**src/rtl/cpu_exec_monitor.sv**
```systemverilog
// Execution monitor that sits beside the 16-bit CPU core.
// It counts sampled cycles and retirements per opcode, and detects a halt (next_pc == pc)
// or a watchdog timeout. It also keeps a circular trace of the most recent instructions.
// Once execution stops, the trace can be drained oldest-first over a valid/ready port.
module cpu_exec_monitor #(
  parameter int unsigned PC_W        = 8,
  parameter int unsigned INSTR_W     = 16,
  parameter int unsigned OPC_W       = 4,
  parameter int unsigned NUM_OPC     = 8,
  parameter int unsigned CNT_W       = 16,
  parameter int unsigned TRACE_DEPTH = 16,
  parameter int unsigned TIMEOUT     = 100,
  localparam int unsigned PtrW       = $clog2(TRACE_DEPTH),
  localparam int unsigned LvlW       = PtrW + 1
) (
  input  logic               clk,
  input  logic               rst,
  input  logic               en,
  input  logic [PC_W-1:0]    pc,
  input  logic [PC_W-1:0]    next_pc,
  input  logic [INSTR_W-1:0] instr,
  input  logic               zero_flag,
  input  logic               clear,
  output logic [1:0]         state,
  output logic               halted,
  output logic               timeout,
  output logic               overflow,
  output logic [CNT_W-1:0]   cycle_count,
  input  logic [OPC_W-1:0]   opc_sel,
  output logic [CNT_W-1:0]   opc_count,
  output logic [LvlW-1:0]    trace_level,
  output logic               trace_rd_valid,
  input  logic               trace_rd_ready,
  output logic [PC_W-1:0]    trace_rd_pc,
  output logic [INSTR_W-1:0] trace_rd_instr,
  output logic               trace_rd_zero
);

  typedef enum logic [1:0] {
    StIdle    = 2'd0,
    StRun     = 2'd1,
    StHalted  = 2'd2,
    StTimeout = 2'd3
  } state_e;

  localparam logic [LvlW-1:0] LvlFull = LvlW'(TRACE_DEPTH);

  // Counters stick at all-ones instead of wrapping.
  function automatic logic [CNT_W-1:0] sat_inc(input logic [CNT_W-1:0] v);
    return (&v) ? v : v + CNT_W'(1);
  endfunction

  state_e state_q, state_d;

  logic [CNT_W-1:0] cycle_q, cycle_d;
  logic [CNT_W-1:0] opc_cnt_q [NUM_OPC];
  logic [CNT_W-1:0] opc_cnt_d [NUM_OPC];
  logic [CNT_W-1:0] unk_cnt_q, unk_cnt_d;
  logic [CNT_W-1:0] opc_count_q, opc_count_d;
  logic             overflow_q, overflow_d;
  logic [PtrW-1:0]  wr_ptr_q, wr_ptr_d;
  logic [PtrW-1:0]  rd_ptr_q, rd_ptr_d;
  logic [LvlW-1:0]  level_q, level_d;

  logic [PC_W-1:0]    trace_pc_q    [TRACE_DEPTH];
  logic [INSTR_W-1:0] trace_instr_q [TRACE_DEPTH];
  logic               trace_zero_q  [TRACE_DEPTH];

  logic [OPC_W-1:0] opcode;
  logic             opc_known;
  logic             active;
  logic             sample;
  logic             is_halt;
  logic [CNT_W-1:0] cycle_inc;
  logic             hit_timeout;
  logic             pop;
  logic             trace_we;
  logic [CNT_W-1:0] opc_sel_cnt;

  assign opcode    = instr[INSTR_W-1 -: OPC_W];
  assign opc_known = 32'(opcode) < NUM_OPC;
  assign active    = (state_q == StIdle) || (state_q == StRun);
  assign sample    = en && active;
  assign is_halt   = (next_pc == pc);
  assign cycle_inc = sat_inc(cycle_q);
  // Compare at 32 bits so a TIMEOUT beyond the counter range can never fire falsely.
  assign hit_timeout = (32'(cycle_inc) == TIMEOUT);
  assign pop       = trace_rd_valid && trace_rd_ready;

  // FSM state register
  always_ff @(posedge clk) begin
    if (!rst) begin
      state_q <= StIdle;
    end else begin
      state_q <= state_d;
    end
  end

  // FSM next state: halt beats timeout on the same sample; stop states are sticky
  always_comb begin
    state_d = state_q;
    if (clear) begin
      state_d = StIdle;
    end else begin
      case (state_q)
        StIdle, StRun: begin
          if (en) begin
            if (is_halt) begin
              state_d = StHalted;
            end else if (hit_timeout) begin
              state_d = StTimeout;
            end else begin
              state_d = StRun;
            end
          end
        end
        default: state_d = state_q;
      endcase
    end
  end

  // FSM outputs; the trace is only readable once execution has stopped
  always_comb begin
    state          = state_q;
    halted         = (state_q == StHalted);
    timeout        = (state_q == StTimeout);
    trace_rd_valid = ((state_q == StHalted) || (state_q == StTimeout)) && (level_q != '0);
  end

  // Counter select for the registered opc_count readout
  always_comb begin
    opc_sel_cnt = unk_cnt_q;
    for (int unsigned i = 0; i < NUM_OPC; i++) begin
      if (opc_sel == OPC_W'(i)) begin
        opc_sel_cnt = opc_cnt_q[i];
      end
    end
  end

  // Datapath next state: counters, trace pointers and level
  always_comb begin
    cycle_d     = cycle_q;
    opc_cnt_d   = opc_cnt_q;
    unk_cnt_d   = unk_cnt_q;
    overflow_d  = overflow_q;
    wr_ptr_d    = wr_ptr_q;
    rd_ptr_d    = rd_ptr_q;
    level_d     = level_q;
    opc_count_d = opc_sel_cnt;
    trace_we    = 1'b0;
    if (clear) begin
      cycle_d     = '0;
      unk_cnt_d   = '0;
      overflow_d  = 1'b0;
      wr_ptr_d    = '0;
      rd_ptr_d    = '0;
      level_d     = '0;
      opc_count_d = '0;
      for (int unsigned i = 0; i < NUM_OPC; i++) begin
        opc_cnt_d[i] = '0;
      end
    end else if (sample) begin
      cycle_d  = cycle_inc;
      trace_we = 1'b1;
      if (opc_known) begin
        for (int unsigned i = 0; i < NUM_OPC; i++) begin
          if (opcode == OPC_W'(i)) begin
            opc_cnt_d[i] = sat_inc(opc_cnt_q[i]);
          end
        end
      end else begin
        unk_cnt_d = sat_inc(unk_cnt_q);
      end
      wr_ptr_d = wr_ptr_q + PtrW'(1);
      // Full buffer: drop the oldest entry so the newest always lands
      if (level_q == LvlFull) begin
        rd_ptr_d   = rd_ptr_q + PtrW'(1);
        overflow_d = 1'b1;
      end else begin
        level_d = level_q + LvlW'(1);
      end
    end else if (pop) begin
      rd_ptr_d = rd_ptr_q + PtrW'(1);
      level_d  = level_q - LvlW'(1);
    end
  end

  // Datapath registers
  always_ff @(posedge clk) begin
    if (!rst) begin
      cycle_q     <= '0;
      unk_cnt_q   <= '0;
      overflow_q  <= 1'b0;
      wr_ptr_q    <= '0;
      rd_ptr_q    <= '0;
      level_q     <= '0;
      opc_count_q <= '0;
      for (int unsigned i = 0; i < NUM_OPC; i++) begin
        opc_cnt_q[i] <= '0;
      end
    end else begin
      cycle_q     <= cycle_d;
      unk_cnt_q   <= unk_cnt_d;
      overflow_q  <= overflow_d;
      wr_ptr_q    <= wr_ptr_d;
      rd_ptr_q    <= rd_ptr_d;
      level_q     <= level_d;
      opc_count_q <= opc_count_d;
      opc_cnt_q   <= opc_cnt_d;
    end
  end

  // Trace storage; contents need no reset because the pointers define what is valid
  always_ff @(posedge clk) begin
    if (rst && trace_we) begin
      trace_pc_q[wr_ptr_q]    <= pc;
      trace_instr_q[wr_ptr_q] <= instr;
      trace_zero_q[wr_ptr_q]  <= zero_flag;
    end
  end

  // Register-backed outputs and show-ahead trace data
  always_comb begin
    overflow       = overflow_q;
    cycle_count    = cycle_q;
    opc_count      = opc_count_q;
    trace_level    = level_q;
    trace_rd_pc    = trace_pc_q[rd_ptr_q];
    trace_rd_instr = trace_instr_q[rd_ptr_q];
    trace_rd_zero  = trace_zero_q[rd_ptr_q];
  end

endmodule

```
**config.mk**
```make
export PLATFORM = ihp-sg13g2
export DESIGN_NAME = cpu_exec_monitor
export DESIGN_NICKNAME = d
export VERILOG_FILES = /design/src/rtl/cpu_exec_monitor.sv
export SDC_FILE = /design/constraint.sdc
export NUM_CORES = 1
export LEC_CHECK = 0
export BUFFER_PORTS_ARGS = -buffer_cell sg13g2_buf_4
export CAP_MARGIN = 30
export CELL_PAD_IN_SITES_DETAIL_PLACEMENT = 1
export CELL_PAD_IN_SITES_GLOBAL_PLACEMENT = 2
export CORE_ASPECT_RATIO = 0.7
export CORE_MARGIN = 35
export CORE_UTILIZATION = 49
export DETAILED_ROUTE_END_ITERATION = 8
export PLACE_DENSITY_LB_ADDON = 0.1
export SLEW_MARGIN = 20
export SYNTH_ARGS = -nofsm -noshare
export SYNTH_HDL_FRONTEND = slang
export SYNTH_SLANG_ARGS = --single-unit
```
**constraint.sdc**
```tcl
create_clock -name clk -period 3.7 [get_ports clk]
set_input_delay 0.74 -clock clk [delete_from_list [all_inputs] [get_ports clk]]
set_output_delay 0.74 -clock clk [all_outputs]
set_load 0.03 [all_outputs]
```
==> results of run 1 <==
registers in the layout, indices dropped and copies added (netlist names), 2 cells and up, named ones only:
| name | cells |
|---|---|
| cycle_count | 16 |
| state | 2 |
| trace_level | 5 |
| wr_ptr_q | 4 |
| trace_instr_q | 256 |
| trace_zero_q | 16 |
| trace_pc_q | 128 |
| rd_ptr_q | 4 |
| opc_count | 16 |
| unk_cnt_q | 16 |
| opc_cnt_q | 128 |
power groups by stage:
stage / Combinational, W / Clock (W) / Sequential [W]
floorplan: 0.000469 / 0 / 0.00903
global placement: 0.000711 / 0 / 0.00905
detailed placement: 0.000719 / 0 / 0.00906
CTS: 0.000725 / 0.00583 / 0.00899
global route: 0.000796 / 0.00607 / 0.00899
finish: 0.000725 / 0.00579 / 0.00899
synth_stat cells (all sizes together), types with 16 or more instances:
cell type	count
xnor2	63
dfrbpq	596
nor3	67
nor4	48
a21oi	111
mux4	137
a22oi	20
nor2b	26
mux2	427
or3	18
or2	24
and4	16
nor2	154
nand4	48
buf	373
inv	54
o21ai	88
and2	48
nand3	54
and3	19
xor2	24
nand2	70
critical path: cells and delay by family (launching register included):
| kind | cells | cell delay, ps |
|---|---|---|
| muxes | 2 | 600 |
| DFF | 1 | 340 |
| buffers and inverters | 3 | 820 |
cell usage in the layout, fill, tap and decap left out, types with 64 or more instances in the layout:
| cell | synthesis | layout |
|---|---|---|
| dfrbpq_1 | 596 | 596 |
| nor2_1 | 153 | 153 |
| nand2_1 | 70 | 70 |
| tiehi | 1 | 596 |
| buf_16 | 2 | 97 |
| o21ai_1 | 88 | 88 |
| nor3_1 | 64 | 64 |
| a21oi_1 | 110 | 110 |
| mux4_1 | 137 | 137 |
| buf_1 | 267 | 208 |
| mux2_1 | 427 | 427 |
| buf_4 | 27 | 111 |
stage by stage:
| step | std cells | instance area (um2) |
|---|---|---|
| floorplan | 3121 | 59200 |
| detailed placement | 3081 | 59300 |
| CTS | 3179 | 63700 |
| global placement | 3081 | 59300 |
| finish | 3179 | 63700 |
| global route | 3179 | 63700 |
cell families (layout without fill, tap and decap cells):
family          Yosys count  in the layout  synth area share
other cells               1            596          0.000132
mux                     564            564             0.236
compound gates          232            232            0.0400
buf+inv                 427            485            0.0635
simple gates            619            619             0.106
xor+xnor                 87             87            0.0230
flops                   596            596             0.532
worst max path at each step:
stage / startpoint / endpoint / slack [ps] / cells after the start
finish: flop / trace_rd_pc[0] / 880 / 5
CTS: flop / trace_rd_pc[0] / 800 / 5
global placement: rst / trace_instr_q[14][1] / 900 / 6
detailed placement: rst / trace_pc_q[10][0] / 740 / 6
global route: flop / trace_rd_pc[0] / 710 / 5
floorplan: flop / trace_rd_instr[0] / 1810 / 3
cell type report:
type / count / area [um2]
fill: 6418 / 46600
sequential: 596 / 29200
multi-input combinational: 1502 / 22200
clock buffer: 97 / 4400
tie: 596 / 4330
timing repair buffer: 333 / 3250
inverter: 54 / 294
clock inverter: 1 / 10.9
metal layers:
| layer | part of all wire | vias to the layer above | GRT usage |
|---|---|---|---|
| Metal1 | - | 10180 | - |
| Metal3 | 0.49 | 183 | 0.163 |
| Metal2 | 0.50 | 9204 | 0.202 |
| Metal5 | 0 | - | 0 |
| Metal4 | 0.0080 | 0 | 0 |
==> reports/qor.yml, run 1 <==
dp_slack_ps: 743
metal3_length_mm: 57.6
min_to: "overflow"
cp.required_ps: 2960
r2r-start: "state[1]"
pwr-share-clk: 0.373
syn_inst: 2526
cts_sinks: 596
r2r_setup_slack_ps: 1340
crit_path_end_kind: "primary output"
finClkSkew_ps: 8.24
path_cells: "buf_1 -> buf_1 -> mux4_1 -> mux4_1 -> buf_4"
portBuffers: 109
finalCriticalPeriod_ps: 2820
dr.pass1.iters: 4
tns_ps: 0
reg2reg_depth: 6
worst_pin_slew_ps: 912
row_count: 73
metal4_length_um: 940
num_tap_cells: 0
arrival_ps: 2080
worst-path-max-fanout: 8
violations: "fanout limit"
syn_area_per_cell_um2: 21.7
p_per_area_nw_per_um2: 243
yosysTopAreaCell: "dfrbpq_1"
io_pins: 110
grt_usage: 0.0905
report.final.slew_viol_count: 0
grt_max_degree: 17
cp-start-kind: "flop"
p_sw_w: 0.00245
clock_latency_ps: 330
holdWs_ps: 296
core_area_um2: 110000
finalHoldViolCount: 0
slew_headroom: 0.636
die_x_um: 470
htree_levels: 4
drv_fanout: 1
cts_buffers: 92
vias_per_cell: 6.16
clk_pin_slew_ps: 30
drt-initial-drc-count: 786
start_util: 0.498
cts_tree: "built"
via_count: 19567
setup_violations: 0
ys.flop_type: "dfrbpq_1"
synth_top_area_frac: 0.532
ant_nets: 0
slowest_delay_ps: 400
critical_path.slowest_cell: "buf_1"
rsz0062_at_grt: "false"
synth.area.top_cells: "dfrbpq_1 (53%), mux2_1 (14%), mux4_1 (9.5%)"
drc: 0
netlist_area_um2: 54900
wl_metal2_mm: 58.4
peakVddDrop_uv: 5170
die_area_um2: 165000
wl_per_cell_um: 36.8
hpwl_mm: 90.7
pwr-share-seq: 0.580
area_growth_pct: 16.0
hold_buffers: 0
cts_resized: 0
setup_ws_ps: 876
ys_seq_area_frac: 0.532
cts_root_buffer: "buf_16"
holdCritStartpoint: "overflow"
intPower_w: 0.0131
grt_pass1_wl_mm: 174
globalplace.congestion: 0.473
ys_warn_count: 1
drive_gt1_frac: 0.0752
finalPower_w: 0.0155
hold_path_depth: 2
period_share: 0.763
crit_type: "flop to primary output"
first_global_vias: 21725
grt_remaining_overflow: 0
drt-total-wl_mm: 117
outcome: "complete, but fails checks"
max_freq_mhz: 354
postCtsSetupRepairBufs: 0
fp.dieH_um: 350
cap_violations: 0
final_util: 0.577
hp-class: "flop to flop"
ys_ff_latch: 596
nNetsFinal: 3217
total_leakage_power_nw: 3030
combPwrFrac: 0.047
reg2reg_to: "trace_pc_q[10][0]"
antenna_found_initial: 0
ctsLongestPathBuffers: 3
antenna_cells: 0
switching_share: 0.158
synth_cell_types: 37
No activity file was read; power rests on OpenSTA's default activity.
==> run 2: changes to the inputs <==
- ABC_AREA: unset -> 1
- CORE_UTILIZATION: 49 -> 37
- clock period: 3.7 -> 2.3 ns (I/O delays scaled with it)
==> reports/qor.yml, run 2 <==
drt-total-wl_mm: 139  # +19%
setup_violations: 0  # unchanged
ctsLongestPathBuffers: 3  # unchanged
pwr-share-clk: 0.376  # +0.003
nFillCells: 10219  # +59%
fp.dieH_um: 392  # +12%
ys_ff_latch: 596  # unchanged
ys.flop_type: "dfrbpq_1"
syn_area_per_cell_um2: 14.8  # -32%
synth_most_common_cell: "nand2_1"
grt_remaining_overflow: 0  # unchanged
max_freq_mhz: 464
dr.pass1.iters: 4  # unchanged
ys_seq_area_frac: 0.534  # +0.00215
drv_fanout: 1  # unchanged
grt_usage: 0.0856  # -0.00483
yosysTopAreaCell: "dfrbpq_1"
cts_sinks: 596  # unchanged
holdCritStartpoint: "rd_ptr_q[3]"
p_per_area_nw_per_um2: 375  # +54%
path_cells: "buf_2 -> buf_4 -> a21oi_1 -> o21ai_1 -> nand3_1 -> and2_1 -> a22oi_1 -> buf_4"
grt_max_degree: 17  # unchanged
cap_violations: 0  # unchanged
num_tap_cells: 0  # unchanged
cp-start-kind: "flop"
largest_register_ffs: 256  # unchanged
portBuffers: 109  # unchanged
hold_buffers: 0  # unchanged
drc: 0  # unchanged
switching_share: 0.166  # +0.00768
synth_cell_types: 35  # -5.4%
layout_commonest_cell: "nand2_1"
finClkSkew_ps: 15.0  # +6.77 ps
reg.largest.list: "trace_instr_q: 256 flops, opc_cnt_q: 128 flops, trace_pc_q: 128 flops"
cts_tree: "built"
netlist_top_cells_count: "nand2_1 (744), o21ai_1 (608), dfrbpq_1 (596)"
io_pins: 110  # unchanged
intPower_w: 0.0209  # +60%
r2r-start: "state[1]"
area_growth_pct: 22.0
row_count: 84  # +15%
antenna_cells: 0  # unchanged
htree_levels: 4  # unchanged
dp_slack_ps: 49.9  # -693 ps
ys_warn_count: 1  # unchanged
globalplace.congestion: 0.491  # +3.8%
drive_gt1_frac: 0.0913  # +0.0161
setup_ws_ps: 143  # -734 ps
grt_pass1_wl_mm: 207  # +19%
outcome: "complete, but fails checks"
period_share: 0.938
path_common_cell: "buf_4"
crit_path_end_kind: "primary output"
final_util: 0.458  # -0.120
clock_latency_ps: 350  # +20 ps
clk_pin_slew_ps: 30  # about the same
p_sw_w: 0.00414  # +69%
slowest_delay_ps: 240  # -160 ps
first_global_vias: 28387  # +31%
largest-register: "trace_instr_q"
synth.area.top_cells: "dfrbpq_1 (53%), o21ai_1 (10%), nand2_1 (9.9%)"
layout_common_cells: "nand2_1 (735), o21ai_1 (608), tiehi (596)"
total_leakage_power_nw: 4850  # +60%
cp_num_buf_inv: 3  # unchanged
critical_path.slowest_cell: "dfrbpq_2"
cp.required_ps: 1840  # -1120 ps
die_area_um2: 207000  # +26%
wl_per_cell_um: 30.1  # -18%
arrival_ps: 1700  # -380 ps
drt-initial-drc-count: 825  # +5.0%
hp-class: "flop to flop"
peakVddDrop_uv: 11500  # +120%
cts_buffers: 92  # unchanged
worst_pin_slew_ps: 372  # -540 ps
report.final.slew_viol_count: 0  # unchanged
violations: "fanout limit"
crit_type: "flop to primary output"
netlist_area_um2: 54700  # -0.40%
via_count: 25642  # +31%
pwr-share-seq: 0.578  # -0.002
antenna_found_initial: 0  # unchanged
hpwl_mm: 111  # +22%
vias_per_cell: 5.53  # -10%
combPwrFrac: 0.046  # about the same
syn_inst: 3706  # +47%
worst-path-max-fanout: 8  # unchanged
ant_nets: 0  # unchanged
synth_top_area_frac: 0.534  # +0.00215
core_area_um2: 146000  # +32%
finalCriticalPeriod_ps: 2160
finalHoldViolCount: 0  # unchanged
cts_root_buffer: "buf_16"
die_x_um: 530  # +13%
slew_headroom: 0.852  # +0.215
crit_family: "buffers and inverters"
nNetsFinal: 4672  # +45%
rsz0062_at_grt: "true"
start_util: 0.375  # -0.123
[run 2: changes by cell type in the layout (fill, tap and decap cells not counted), moves of 47 or more]
| cell | previous run | this run |
|---|---|---|
| buf_1 | 208 | 281 |
| xnor2_1 | 63 | 16 |
| mux2_1 | 427 | 0 |
| o21ai_1 | 88 | 608 |
| buf_2 | 14 | 78 |
| a21oi_1 | 110 | 279 |
| mux4_1 | 137 | 0 |
| nor3_1 | 64 | 123 |
| nor2_1 | 153 | 207 |
| inv_1 | 54 | 326 |
| nand2_1 | 70 | 735 |
| nand3_1 | 54 | 277 |
| nand2b_1 | 12 | 62 |
[run 2: path summary, 6_finish.rpt]
check | endpoint | slack [ps] | cells past startpoint
worst min-delay path | rd_ptr_q[3] | 280 | 1
worst max register to register | trace_instr_q[2][9] | 350 | 9
worst max-delay path | trace_rd_instr[14] | 140 | 8
worst min register to register | rd_ptr_q[3] | 280 | 1
[run 2: layout make-up]
class | instances | area (um2) | share of cell area
Multi-Input combinational cell | 2469 | 21200 | 0.318
Clock inverter | 1 | 10.9 | 0.000163
Timing Repair Buffer | 535 | 5720 | 0.0856
Sequential cell | 596 | 29200 | 0.437
Clock buffer | 97 | 4400 | 0.0659
Tie cell | 596 | 4330 | 0.0648
Inverter | 340 | 1900 | 0.0285
[run 2: power by group through the flow]
stage	logic (W)	clock network (W)	registers, W
6_report	0.00115	0.00941	0.0145
5_1_grt	0.00130	0.00991	0.0145
3_5_place_dp	0.00113	0	0.0146
3_3_place_gp	0.00112	0	0.0146
4_1_cts	0.00114	0.00953	0.0145
2_1_floorplan	0.000633	0	0.0146
[run 2: worst reg2reg max path: stages, from the launching register on]
cell and delay [ps]:
dfrbpq_1 210, inv_2 120, nand2_2 130, inv_1 70, nand2_1 200, nor2_1 330, nand3_1 200, buf_1 240
buf_1 200, o21ai_1 120
[run 2: repair_timing]
item,CTS,global route
setup endpoints to repair,25,22
pin swaps,7,20
setup buffers,0,2
hold endpoints to repair,0,0
resized for setup,46,82
[run 2: routing by layer]
metal | wire length [um] | global-route usage | up-vias
Metal1 | - | - | 13856
Metal2 | 63200 | 0.169 | 11686
Metal3 | 75500 | 0.172 | 100
Metal4 | 608 | 0.000177 | 0
Metal5 | 0 | 0 | -
[run 2: cells by family (layout without fill, tap and decap cells)]
| family | after synthesis | in the layout | synth area share |
|---|---|---|---|
| other | 1 | 596 | 0.000133 |
| flip-flops | 596 | 596 | 0.534 |
| AO/OA/AOI/OAI | 912 | 912 | 0.153 |
| buffers and inverters | 640 | 973 | 0.0791 |
| XOR/XNOR | 24 | 24 | 0.00637 |
| AND/OR/NAND/NOR | 1533 | 1533 | 0.228 |
[run 2: stage by stage]
step	power, W	instance area (um2)	hold slack (ps)	instances	TNS [ps]
floorplan	0.0152	59000	257	4301	0
global placement	0.0157	61700	276	4536	0
detailed placement	0.0157	61700	279	4536	0
CTS	0.0251	66300	219	4633	-10.2
global route	0.0257	66800	233	4634	-33.0
finish	0.0250	66800	284	4634	0
